File: config.mk
export PLATFORM = asap7
export DESIGN_NAME = chan_512_packet_snapphase_capture
export DESIGN_NICKNAME = d
export VERILOG_FILES = /design/src/rtl/chan_512_packet_snapphase_capture.sv
export SDC_FILE = /design/constraint.sdc
export NUM_CORES = 1
export LEC_CHECK = 0
export BUFFER_PORTS_ARGS = -buffer_cell BUFx2_ASAP7_75t_R
export CELL_PAD_IN_SITES_DETAIL_PLACEMENT = 1
export CELL_PAD_IN_SITES_GLOBAL_PLACEMENT = 1
export CORE_ASPECT_RATIO = 2
export CORE_MARGIN = 1.5
export CORE_UTILIZATION = 42
export CORNER = WC
export DETAILED_ROUTE_END_ITERATION = 8
export GPL_TIMING_DRIVEN = 0
export PLACE_DENSITY = 0.91
export SLEW_MARGIN = 20
export SYNTH_ARGS = -nofsm -noshare
export SYNTH_HDL_FRONTEND = slang
export SYNTH_SLANG_ARGS = --single-unit
File: constraint.sdc
# times in ps, capacitances in fF
create_clock -name user_clk -period 587 [get_ports user_clk]
set_input_delay 29.35 -clock user_clk [delete_from_list [all_inputs] [get_ports user_clk]]
set_output_delay 29.35 -clock user_clk [all_outputs]
set_load 0.5 [all_outputs]
File: src/rtl/chan_512_packet_snapphase_capture.sv
// Single-channel phase snapshot: packs two 16-bit phases per 32-bit BRAM word, reports busy/done/count.
// Optional build macro SNAPPHASE_DECIM_EN enables sample decimation by ctrl_in[15:12].
//   state       | meaning
//   S_IDLE      | waiting for a rising start bit
//   S_WAIT_SYNC | armed, capture begins the cycle after sync_in
//   S_CAPTURE   | storing qualifying samples of the selected channel
//   S_DONE      | buffer full, held until start drops
module chan_512_packet_snapphase_capture #(
   parameter int ADDR_W  = 10,
   parameter int PHASE_W = 16,
   parameter int CHAN_W  = 9
) (
   input  logic               user_clk,
   input  logic               user_rst,
   input  logic [31:0]        ctrl_in,
   input  logic [PHASE_W-1:0] phase_in,
   input  logic [CHAN_W-1:0]  chan_in,
   input  logic               data_valid,
   input  logic               sync_in,
   output logic               bram_we,
   output logic [ADDR_W-1:0]  bram_addr,
   output logic [31:0]        bram_din,
   output logic [31:0]        status_out
);

   typedef enum logic [1:0] {S_IDLE, S_WAIT_SYNC, S_CAPTURE, S_DONE} state_t;

   localparam logic [ADDR_W-1:0] LAST_ADDR = '1;
   localparam logic [ADDR_W-1:0] ADDR_ONE  = 1;
   localparam logic [ADDR_W:0]   CNT_ONE   = 1;

   state_t             state_q, state_d;
   logic               start_q;
   logic [CHAN_W-1:0]  sel_q, sel_d;
   logic               half_q, half_d;
   logic [PHASE_W-1:0] held_q, held_d;
   logic               we_q, we_d;
   logic [ADDR_W-1:0]  addr_q, addr_d;
   logic [31:0]        din_q, din_d;
   logic [ADDR_W:0]    count_q, count_d;
   logic [31:0]        status_q, status_d;
   logic               start_edge, entry, qual, keep;

   assign start_edge = ctrl_in[0] & ~start_q;
   assign entry      = (state_q == S_IDLE) & start_edge;
   assign qual       = data_valid & (chan_in == sel_q);

`ifdef SNAPPHASE_DECIM_EN
   logic [3:0] decim_q, decim_d, dcnt_q, dcnt_d;
   logic       unused_ctrl;

   assign unused_ctrl = ^{ctrl_in[31:16], ctrl_in[11]};
   assign keep        = qual & (dcnt_q == 4'd0);

   always_ff @(posedge user_clk or posedge user_rst) begin
      if (user_rst) begin
         decim_q <= '0;
         dcnt_q  <= '0;
      end else begin
         decim_q <= decim_d;
         dcnt_q  <= dcnt_d;
      end
   end

   // dcnt counts qualifying samples modulo D+1; a sample is kept when it reads zero
   always_comb begin
      decim_d = decim_q;
      dcnt_d  = dcnt_q;
      if (entry) begin
         decim_d = ctrl_in[15:12];
         dcnt_d  = '0;
      end else if ((state_q == S_CAPTURE) && ctrl_in[0] && qual) begin
         dcnt_d = (dcnt_q == decim_q) ? 4'd0 : dcnt_q + 4'd1;
      end
   end
`else
   logic unused_ctrl;

   assign unused_ctrl = ^ctrl_in[31:11];
   assign keep        = qual;
`endif

   always_ff @(posedge user_clk or posedge user_rst) begin
      if (user_rst) state_q <= S_IDLE;
      else          state_q <= state_d;
   end

   always_comb begin
      state_d = state_q;
      case (state_q)
         S_IDLE:      if (start_edge) state_d = ctrl_in[1] ? S_WAIT_SYNC : S_CAPTURE;
         S_WAIT_SYNC: if (!ctrl_in[0]) state_d = S_IDLE;
                      else if (sync_in) state_d = S_CAPTURE;
         S_CAPTURE:   if (!ctrl_in[0]) state_d = S_IDLE;
                      else if (we_q && (addr_q == LAST_ADDR)) state_d = S_DONE;
         S_DONE:      if (!ctrl_in[0]) state_d = S_IDLE;
         default:     state_d = S_IDLE;
      endcase
   end

   // A registered write always finishes and bumps the address, even across an abort
   always_comb begin
      sel_d   = sel_q;
      half_d  = half_q;
      held_d  = held_q;
      we_d    = 1'b0;
      addr_d  = we_q ? addr_q + ADDR_ONE : addr_q;
      din_d   = din_q;
      count_d = count_q;
      if (entry) begin
         sel_d   = ctrl_in[2 +: CHAN_W];
         half_d  = 1'b0;
         addr_d  = '0;
         count_d = '0;
      end else if ((state_q == S_CAPTURE) && ctrl_in[0] && keep) begin
         if (!half_q) begin
            held_d = phase_in;
            half_d = 1'b1;
         end else begin
            we_d    = 1'b1;
            din_d   = {phase_in, held_q};
            half_d  = 1'b0;
            count_d = count_q + CNT_ONE;
         end
      end
      status_d = {state_d == S_DONE,
                  (state_d == S_WAIT_SYNC) || (state_d == S_CAPTURE),
                  {(29-ADDR_W){1'b0}}, count_d};
   end

   always_ff @(posedge user_clk or posedge user_rst) begin
      if (user_rst) begin
         start_q  <= 1'b0;
         sel_q    <= '0;
         half_q   <= 1'b0;
         held_q   <= '0;
         we_q     <= 1'b0;
         addr_q   <= '0;
         din_q    <= '0;
         count_q  <= '0;
         status_q <= '0;
      end else begin
         start_q  <= ctrl_in[0];
         sel_q    <= sel_d;
         half_q   <= half_d;
         held_q   <= held_d;
         we_q     <= we_d;
         addr_q   <= addr_d;
         din_q    <= din_d;
         count_q  <= count_d;
         status_q <= status_d;
      end
   end

   assign bram_we    = we_q;
   assign bram_addr  = addr_q;
   assign bram_din   = din_q;
   assign status_out = status_q;

endmodule

==> impl_metrics.ini, run 1 <==
[placed_design]
gp_congestion = 0.528
dp_slack_ps = 80.4
port_buffers = 95
hpwl_um = 1280

[layout]
area_delta_synth_final_pct = 34.2
final_nets = 772
regArea_um2 = 32.2
drive_gt1_share_pct = 43.2
multi_input_area_um2 = 23.8
n_fill_cell = 1120
diodes = 0

[route]
dr.first_iter.drc_count = 81
vias = 4996
viasPerCell = 5.93
drcViolationCount = 0
route.m3.wl_um = 967
m2Wirelength_um = 503
ant_nets = 0
wl_m4_um = 149
totalWireLength_um = 1690
first_pass_iters = 4
routedWlPerCell_um = 2.01

[clocking]
cts_resized = 0
clk_latency_ps = 97
clock-sinks = 85
cts_max_level = 3
cts-root-buf = BUFx4
cts_buffers = 9
cts_tree = done
clock_path_buffers = 2
path_clk_slew_ps = 42
post-cts-setup-buffer-count = 0

[timing]
maxSlewViolCount = 0
hold_viol_final = 0
slew_headroom_pct = 63.4
fin_ws_ps = 70.9
fmax_mhz = 1940
grt_setup_unrepaired = no
setup_violations = 0
period_share_pct = 87.9
setup_tns_ps = 0
whs_ps = 13.6
worst_slew_pin_slew_ps = 117
period_needed_ps = 516
clock-skew-final_ps = 7.47

[logic_synthesis]
ys_seq_area_share_pct = 51.1
synth_seq_cells = 85
syn_area_per_cell_um2 = 0.142
yosys_warnings = 1
syn_area_um2 = 63.0
synth_cells = 443
yosysUniqueCellTypes = 37

[setup_path]
critPathTopFamily = simple AND/OR/NAND/NOR gates
cp-end-kind = flip-flop
crit_path_frequent_cell = OR4x2
critPathArrivalTime_ps = 584
rrSetupSlack_ps = 71
critical_path.slowest_cell = DFFASRHQNx1
path_buf_inv = 0
start_kind = flip-flop
path_class = flip-flop to flip-flop
worstPathRequired_ps = 655
crit_chain = OR4x2 > OR5x2 > OR4x2 > NAND2x1 > AND3x2
max_stage_delay_ps = 125
critPathMaxFanout = 5

[floorplan]
num_rows = 63
die_h_um = 20.3
start_util_pct = 42.9
die_width_um = 11.7
ioPinCount = 136
fp.dieArea_um2 = 237
core-area_um2 = 147

[worst_hold_path]
hold_path.class = primary input to flip-flop

[run]
maxCapViolations = 0

[power]
p_seq_share_pct = 42.4
p_int_mw = 0.136
power_mw = 0.215
p_per_area_nw_per_um2 = 2540
p_leak_nw = 958
p_comb_share_pct = 21.5
p_switching_mw = 0.0779
p_clk_share_pct = 36.0
ir_drop_uv = 915
power.share.switching_pct = 36.2

[global_route]
overflow = 0
track_usage_pct = 8.79
grt_max_degree = 32
grt_pass1_vias = 5167
grt_pass1_wl_um = 2650

[outcome]
status = complete, no violations
==> registers in the layout, summed over array words and instances, names as in the netlist <==
signal,flops
bram_addr,10
status_out,3
sel_q,9
bram_din,32
start_q,1
state_q,2
count_q,10
held_q,16
bram_we,1
half_q,1
==> cell families after synthesis <==
logic type | after synthesis | synth area share (%)
xor+xnor | 8 | 2.08
compound gates | 124 | 21.1
simple gates | 98 | 14.6
other cells | 2 | 0.139
flops | 85 | 51.1
buf+inv | 126 | 11.0
==> path summary, 6_finish.rpt <==
kind / from / endpoint / depth (start not counted)
hold reg to reg: count_q[4]$_DFFE_PP0P_ / count_q[4]$_DFFE_PP0P_ / 1
min in group asynchronous: user_rst / held_q[5]$_DFFE_PP0P_ / 5
hold / removal: ctrl_in[5] / sel_q[3]$_DFFE_PP0P_ / 4
setup reg to reg: bram_we$_DFF_PP0_ / status_out[31]$_DFF_PP0_ / 5
setup / recovery: bram_we$_DFF_PP0_ / status_out[31]$_DFF_PP0_ / 5
max in group asynchronous: user_rst / bram_din[27]$_DFFE_PP0P_ / 7
==> through the flow <==
step | instance area [µm²] | instances | utilization (%)
3_3_place_gp | 78.1 | 766 | 53.1
6_report | 84.6 | 842 | 57.5
5_1_grt | 84.6 | 842 | 57.5
4_1_cts | 84.6 | 842 | 57.5
2_1_floorplan | 67.5 | 545 | -
3_5_place_dp | 78.8 | 768 | 53.6
==> power by group through the flow <==
stage	logic, mW	registers (mW)	clock network, mW
floorplan	0.0303	0.0930	0
global placement	0.0378	0.0935	0
detailed placement	0.0400	0.0937	0
CTS	0.0452	0.0911	0.0785
global route	0.0488	0.0916	0.0824
finish	0.0463	0.0912	0.0774
==> metal layers <==
layer  part of all wire [%]  vias to the layer above  track usage [%]
M7                        0                        -                0
M2                       30                     2756             14.9
M1                        -                     1857                -
M6                        0                        0                0
M5                      4.1                        0             2.62
M4                      8.8                       80             3.24
M3                       57                      303             21.3
==> worst reg2reg max path, stage by stage, from the launching register on <==
cell         delay, ps
DFFASRHQNx1        125
OR4x2               93
OR5x2              105
OR4x2               88
NAND2x1             30
AND3x2              47
==> final cells by class <==
type / count / area share (%)
Multi-Input combinational cell: 230 / 28.2
Tie cell: 104 / 5.38
Inverter: 84 / 4.40
Sequential cell: 85 / 38.1
Clock inverter: 6 / 0.690
Tap cell: 126 / 4.34
Clock buffer: 10 / 1.17
Timing Repair Buffer: 155 / 13.9
Buffer: 42 / 3.83
==> placed cells by master, fill, tap and decap left out, types with 6 or more instances in the layout <==
cell | Yosys | routed
AND2x2 | 9 | 9
AND3x1 | 15 | 15
AND4x1 | 8 | 8
AO21x1 | 40 | 40
BUFx2 | 36 | 190
BUFx4 | 0 | 9
DFFASRHQNx1 | 85 | 85
INVx1 | 84 | 83
NAND2x1 | 17 | 17
NOR2x1 | 6 | 6
OA21x2 | 62 | 62
OR3x1 | 24 | 24
TIEHIx1 | 1 | 85
TIELOx1 | 1 | 19
==> synth_stat cells <==
master,number,area share (%)
AO21x1,40,5.6
OR5x2,1,0.21
AOI211x1,2,0.56
AND2x2,9,1.2
AO221x1,1,0.23
XNOR2x1,2,0.56
NOR2x1,6,0.83
AO22x1,2,0.42
OR4x1,4,0.65
TIELOx1,1,0.069
OA21x2,62,10
OR4x2,2,0.37
XNOR2x2,5,1.3
XOR2x2,1,0.25
AOI21x1,3,0.56
AOI221x1,1,0.32
OA31x2,1,0.35
OR3x1,24,3.3
INVx1,84,5.8
OR5x1,2,0.37
TIEHIx1,1,0.069
NAND2x1,17,2.4
BUFx4f,1,0.19
AND3x2,1,0.16
AND4x1,8,1.3
OAI21x1,2,0.37
BUFx6f,1,0.23
DFFASRHQNx1,85,51
NAND3x1,1,0.25
OAI22x1,2,0.46
OR2x2,5,0.69
NOR3x1,3,0.76
AO31x2,4,1.5
BUFx3,4,0.56
BUFx2,36,4.2
AND3x1,15,2.1
OA211x2,4,0.74
==> what timing repair did <==
action / CTS / global route
hold buffers: 58 / 0
endpoints found under the hold margin: 71 / 0
endpoints found under the setup margin: 0 / 0
Power figures use the tool's default switching activity.
==> run 2, diff against run 1 <==
- PLACE_DENSITY: 0.91 -> default
- PLACE_DENSITY_LB_ADDON: default -> 0.12
==> impl_metrics.ini, run 2 (synthesis results as in run 1) <==
[floorplan]
core-area_um2 = 147
start_util_pct = 42.9
ioPinCount = 136
fp.dieArea_um2 = 237
die_h_um = 20.3
num_rows = 63
die_width_um = 11.7

[setup_path]
crit_cells = 5
reg2reg_depth = 5
critPathMaxFanout = 5
critPathArrivalTime_ps = 583
rrSetupSlack_ps = 69
path_class = flip-flop to flip-flop
timing.rr.start = bram_we$_DFF_PP0_
critPathTopFamily = simple AND/OR/NAND/NOR gates
path_buf_inv = 0
start_kind = flip-flop
crit_chain = OR4x2 > OR5x2 > OR4x2 > NAND2x1 > AND3x2
max_stage_delay_ps = 125
crit_path_frequent_cell = OR4x2
critical_path.slowest_cell = DFFASRHQNx1
timing.rr.end = status_out[31]$_DFF_PP0_
worstPathRequired_ps = 652
cp-end-kind = flip-flop

[route]
drcViolationCount = 0
wl_m4_um = 91
vias = 4823
route.m3.wl_um = 939
routedWlPerCell_um = 1.91
totalWireLength_um = 1610
m2Wirelength_um = 503
first_pass_iters = 4
dr.first_iter.drc_count = 58
ant_nets = 0
viasPerCell = 5.74

[worst_hold_path]
hold_path.class = primary input to asynchronous set/reset pin

[placed_design]
gp_congestion = 0.530
post_dp_cell_area_um2 = 78.8
dp_slack_ps = 78.8
port_buffers = 95
hpwl_um = 1240
dp_cells = 768

[clocking]
cts_max_level = 3
path_clk_slew_ps = 41
cts_buffers = 9
clock_path_buffers = 2
cts_resized = 0
hold_buffers = 56
post-cts-setup-buffer-count = 0
clock-sinks = 85
cts_tree = done
clk_latency_ps = 94
cts-root-buf = BUFx4

[layout]
multi_input_area_um2 = 23.8
largest_reg_flops = 32
final_cell_mix = 189 x BUFx2, 85 x DFFASRHQNx1, 85 x TIEHIx1
finalInstanceArea_um2 = 84.4
drive_gt1_share_pct = 43.0
final_nets = 770
n_fill_cell = 1177
regArea_um2 = 32.2
diodes = 0
fin_cells = 840
area_delta_synth_final_pct = 33.8
final_common_cell = BUFx2

[global_route]
track_usage_pct = 8.32
grtUsagem3_pct = 20.8
grt-busiest-layer = M3
overflow = 0
grt_use_m4_pct = 2.23
grt_max_degree = 32
grt_pass1_wl_um = 2510
use_m2_pct = 13.9
grt_pass1_vias = 4985

[timing]
period_needed_ps = 518
clock-skew-final_ps = 7.09
maxSlewViolCount = 0
grt_setup_unrepaired = no
fmax_mhz = 1930
hold_viol_final = 0
fin_ws_ps = 69.2
setup_violations = 0
slew_headroom_pct = 63.4
setup_tns_ps = 0
period_share_pct = 88.2
worst_slew_pin_slew_ps = 117

[power]
p_per_area_nw_per_um2 = 2500
ir_drop_uv = 1240
p_leak_nw = 954

[run]
maxCapViolations = 0

[outcome]
status = complete, no violations
-- run 2: area by class of cell --
cell class | count | share of cell area, %
Buffer | 42 | 3.84
Clock buffer | 11 | 1.26
Clock inverter | 5 | 0.518
Inverter | 84 | 4.41
Multi-Input combinational cell | 230 | 28.2
Sequential cell | 85 | 38.2
Tap cell | 126 | 4.36
Tie cell | 104 | 5.39
Timing Repair Buffer | 153 | 13.8
-- run 2: worst reg2reg max path, stage delays in order, from the launching register on --
cell	delay [ps]
DFFASRHQNx1	125
OR4x2	93
OR5x2	106
OR4x2	89
NAND2x1	30
AND3x2	46
-- run 2: stage by stage --
stage	hold slack (ps)	util (%)	total power, mW
5_1_grt	1.92	57.4	0.219
2_1_floorplan	10.5	-	0.123
3_3_place_gp	49.7	53.1	0.132
6_report	6.59	57.4	0.211
4_1_cts	4.24	57.4	0.212
3_5_place_dp	49.9	53.6	0.133
-- run 2: how the worst max path moves through the flow --
| stage | from | to | slack, ps |
|---|---|---|---|
| 6_report | bram_we$_DFF_PP0_ | status_out[31]$_DFF_PP0_ | 69 |
| 5_1_grt | sel_q[1]$_DFFE_PP0P_ | bram_din[30]$_DFFE_PP0P_ | 57 |
| 4_1_cts | bram_we$_DFF_PP0_ | status_out[31]$_DFF_PP0_ | 70 |
| 3_5_place_dp | bram_we$_DFF_PP0_ | status_out[31]$_DFF_PP0_ | 79 |
| 3_3_place_gp | user_rst | bram_din[25]$_DFFE_PP0P_ | 18 |
| 2_1_floorplan | bram_we$_DFF_PP0_ | status_out[31]$_DFF_PP0_ | 117 |
-- run 2: report_power, final --
group / switching, mW / total, mW / internal (mW)
registers: 0.00528 / 0.0910 / 0.0856
logic: 0.0221 / 0.0453 / 0.0225
clock network: 0.0468 / 0.0746 / 0.0278
total: 0.0741 / 0.211 / 0.136
-- run 2: per-layer routing --
metal / vias up / share of wire (%)
M4: 70 / 5.7
M2: 2698 / 31
M7: - / 0
M6: 0 / 0
M1: 1853 / -
M5: 0 / 4.4
M3: 202 / 59
==> run 3, diff against run 2 <==
- ABC_AREA: default -> 1
- CORE_UTILIZATION: 42 -> 43
==> impl_metrics.ini, run 3 <==
[layout]
final_cell_mix = 187 x BUFx2, 118 x NAND2x1, 88 x INVx1
regArea_um2 = 32.2
final_nets = 888
n_fill_cell = 1349
multi_input_area_um2 = 34.8
finish.utilization_pct = 57.3
drive_gt1_share_pct = 32.6
area_delta_synth_final_pct = 29.8
largest_reg_flops = 32
final_common_cell = BUFx2
diodes = 0

[floorplan]
core-area_um2 = 171
die_width_um = 12.4
fp.dieArea_um2 = 268
num_rows = 68
start_util_pct = 44.1
die_h_um = 21.7
ioPinCount = 136

[timing]
setup_tns_ps = 0
setup_violations = 0
clock-skew-final_ps = 8.51
hold_viol_final = 0
period_share_pct = 80.0
period_needed_ps = 470
fmax_mhz = 2130
grt_setup_unrepaired = no
slew_headroom_pct = 62.3
worst_slew_pin_slew_ps = 121
maxSlewViolCount = 0
whs_ps = 4.16

[global_route]
grt_pass1_wl_um = 2820
overflow = 0
track_usage_pct = 8.23
grt_pass1_vias = 5612
grt_max_degree = 27

[logic_synthesis]
ys_seq_area_share_pct = 42.8
synth-main-ff-cell = DFFASRHQNx1
yosysMostFrequentCell = NAND2x1
yosys_warnings = 1
synth_cells = 554
synth_seq_cells = 85
synth-async-reset-ratio_pct = 100
yosysUniqueCellTypes = 33
syn_area_per_cell_um2 = 0.136
yosys.area.top_type = DFFASRHQNx1
synthTopCellsByCount = 118 x NAND2x1, 89 x INVx1, 85 x DFFASRHQNx1, 48 x AO21x1, 35 x NOR2x1
synth.top_cell.area_share_pct = 42.8
syn_area_um2 = 75.2
synthTopCellsByArea = DFFASRHQNx1 43%, NAND2x1 14%, AO21x1 5.6%, INVx1 5.2%, NAND3x1 4.9%

[setup_path]
cp-end-kind = flip-flop
start_kind = flip-flop
path_class = flip-flop to flip-flop
worstPathRequired_ps = 655
rrSetupSlack_ps = 117
critPathMaxFanout = 10
critPathArrivalTime_ps = 537

[route]
totalWireLength_um = 1760
drcViolationCount = 0
viasPerCell = 5.48
ant_nets = 0
dr.first_iter.drc_count = 75
routedWlPerCell_um = 1.82
vias = 5298
first_pass_iters = 4

[clocking]
cts_max_level = 3
cts_buffers = 9
path_clk_slew_ps = 42
clock-sinks = 85
cts_resized = 0
clock_path_buffers = 2
hold_buffers = 63
clk_latency_ps = 97
post-cts-setup-buffer-count = 0
cts-root-buf = BUFx4
cts_tree = done

[placed_design]
gp_congestion = 0.557
hpwl_um = 1430
port_buffers = 94

[power]
power_mw = 0.256
p_leak_nw = 1040
ir_drop_uv = 1040
p_per_area_nw_per_um2 = 2620

[outcome]
status = complete, no violations

[run]
maxCapViolations = 0

[worst_hold_path]
hold_path.class = primary input to asynchronous set/reset pin
==> run 3: path summary, 6_finish.rpt <==
path / cells past startpoint / end / from
min in group user_clk: 4 / sel_q[4]$_DFFE_PP0P_ / ctrl_in[6]
setup reg to reg: 10 / held_q[2]$_DFFE_PP0P_ / state_q[0]$_DFF_PP0_
max in group asynchronous: 7 / count_q[3]$_DFFE_PP0P_ / user_rst
hold / removal: 4 / sel_q[4]$_DFFE_PP0P_ / user_rst
setup / recovery: 10 / held_q[2]$_DFFE_PP0P_ / state_q[0]$_DFF_PP0_
hold reg to reg: 1 / bram_addr[9]$_DFFE_PP0P_ / bram_addr[9]$_DFFE_PP0P_
==> run 3: where the power goes <==
group	internal, mW	leakage (nW)	switching, mW
registers	0.100	200	0.00457
logic	0.0307	815	0.0371
clock network	0.0368	28.3	0.0456
total	0.168	1040	0.0873
==> run 3: area by class of cell <==
class	count	area share, %
inverter	92	4.21
timing repair buffer	160	12.6
tap	136	4.06
sequential	85	33.0
clock inverter	3	0.239
buffer	44	4.09
clock buffer	12	1.48
multi-input combinational	331	35.7
tie	104	4.66
==> run 3: cells by family (layout without fill, tap and decap cells) <==
kind of cell,count (synthesis),in the layout,synth area share (%)
flops,85,85,42.8
other cells,2,104,0.116
buf+inv,136,311,10.7
xor+xnor,12,12,2.56
simple gates,232,232,31.7
compound gates,87,87,12.1
==> run 3: worst max-delay path: stages (launching register included) <==
cell	delay, ps
DFFASRHQNx1	115
AND2x2	53
NAND2x1	20
NOR2x1	22
AND2x4	33
INVx2	14
NOR2x2	29
NAND2x2	54
BUFx12f	49
NAND2x2	21
NAND2x2	16
==> run 3: per-stage QoR <==
stage | area, µm² | worst slack, ps | instances
after global routing | 97.6 | 98.3 | 967
after global placement | 90.5 | 4.52 | 886
after floorplan | 79.7 | 163 | 656
final | 97.6 | 117 | 967
after detailed placement | 91.4 | 124 | 889
after CTS | 97.6 | 119 | 967
==> run 3: layer usage <==
layer	routed length (µm)	global-route usage (%)	share of wire, %	vias to the layer above
M1	-	-	-	2112
M2	524	13.3	30	2915
M3	1060	20.5	60	204
M4	108	2.54	6.1	67
M5	66	2.76	3.8	0
M6	0	0	0	0
M7	0	0	0	-
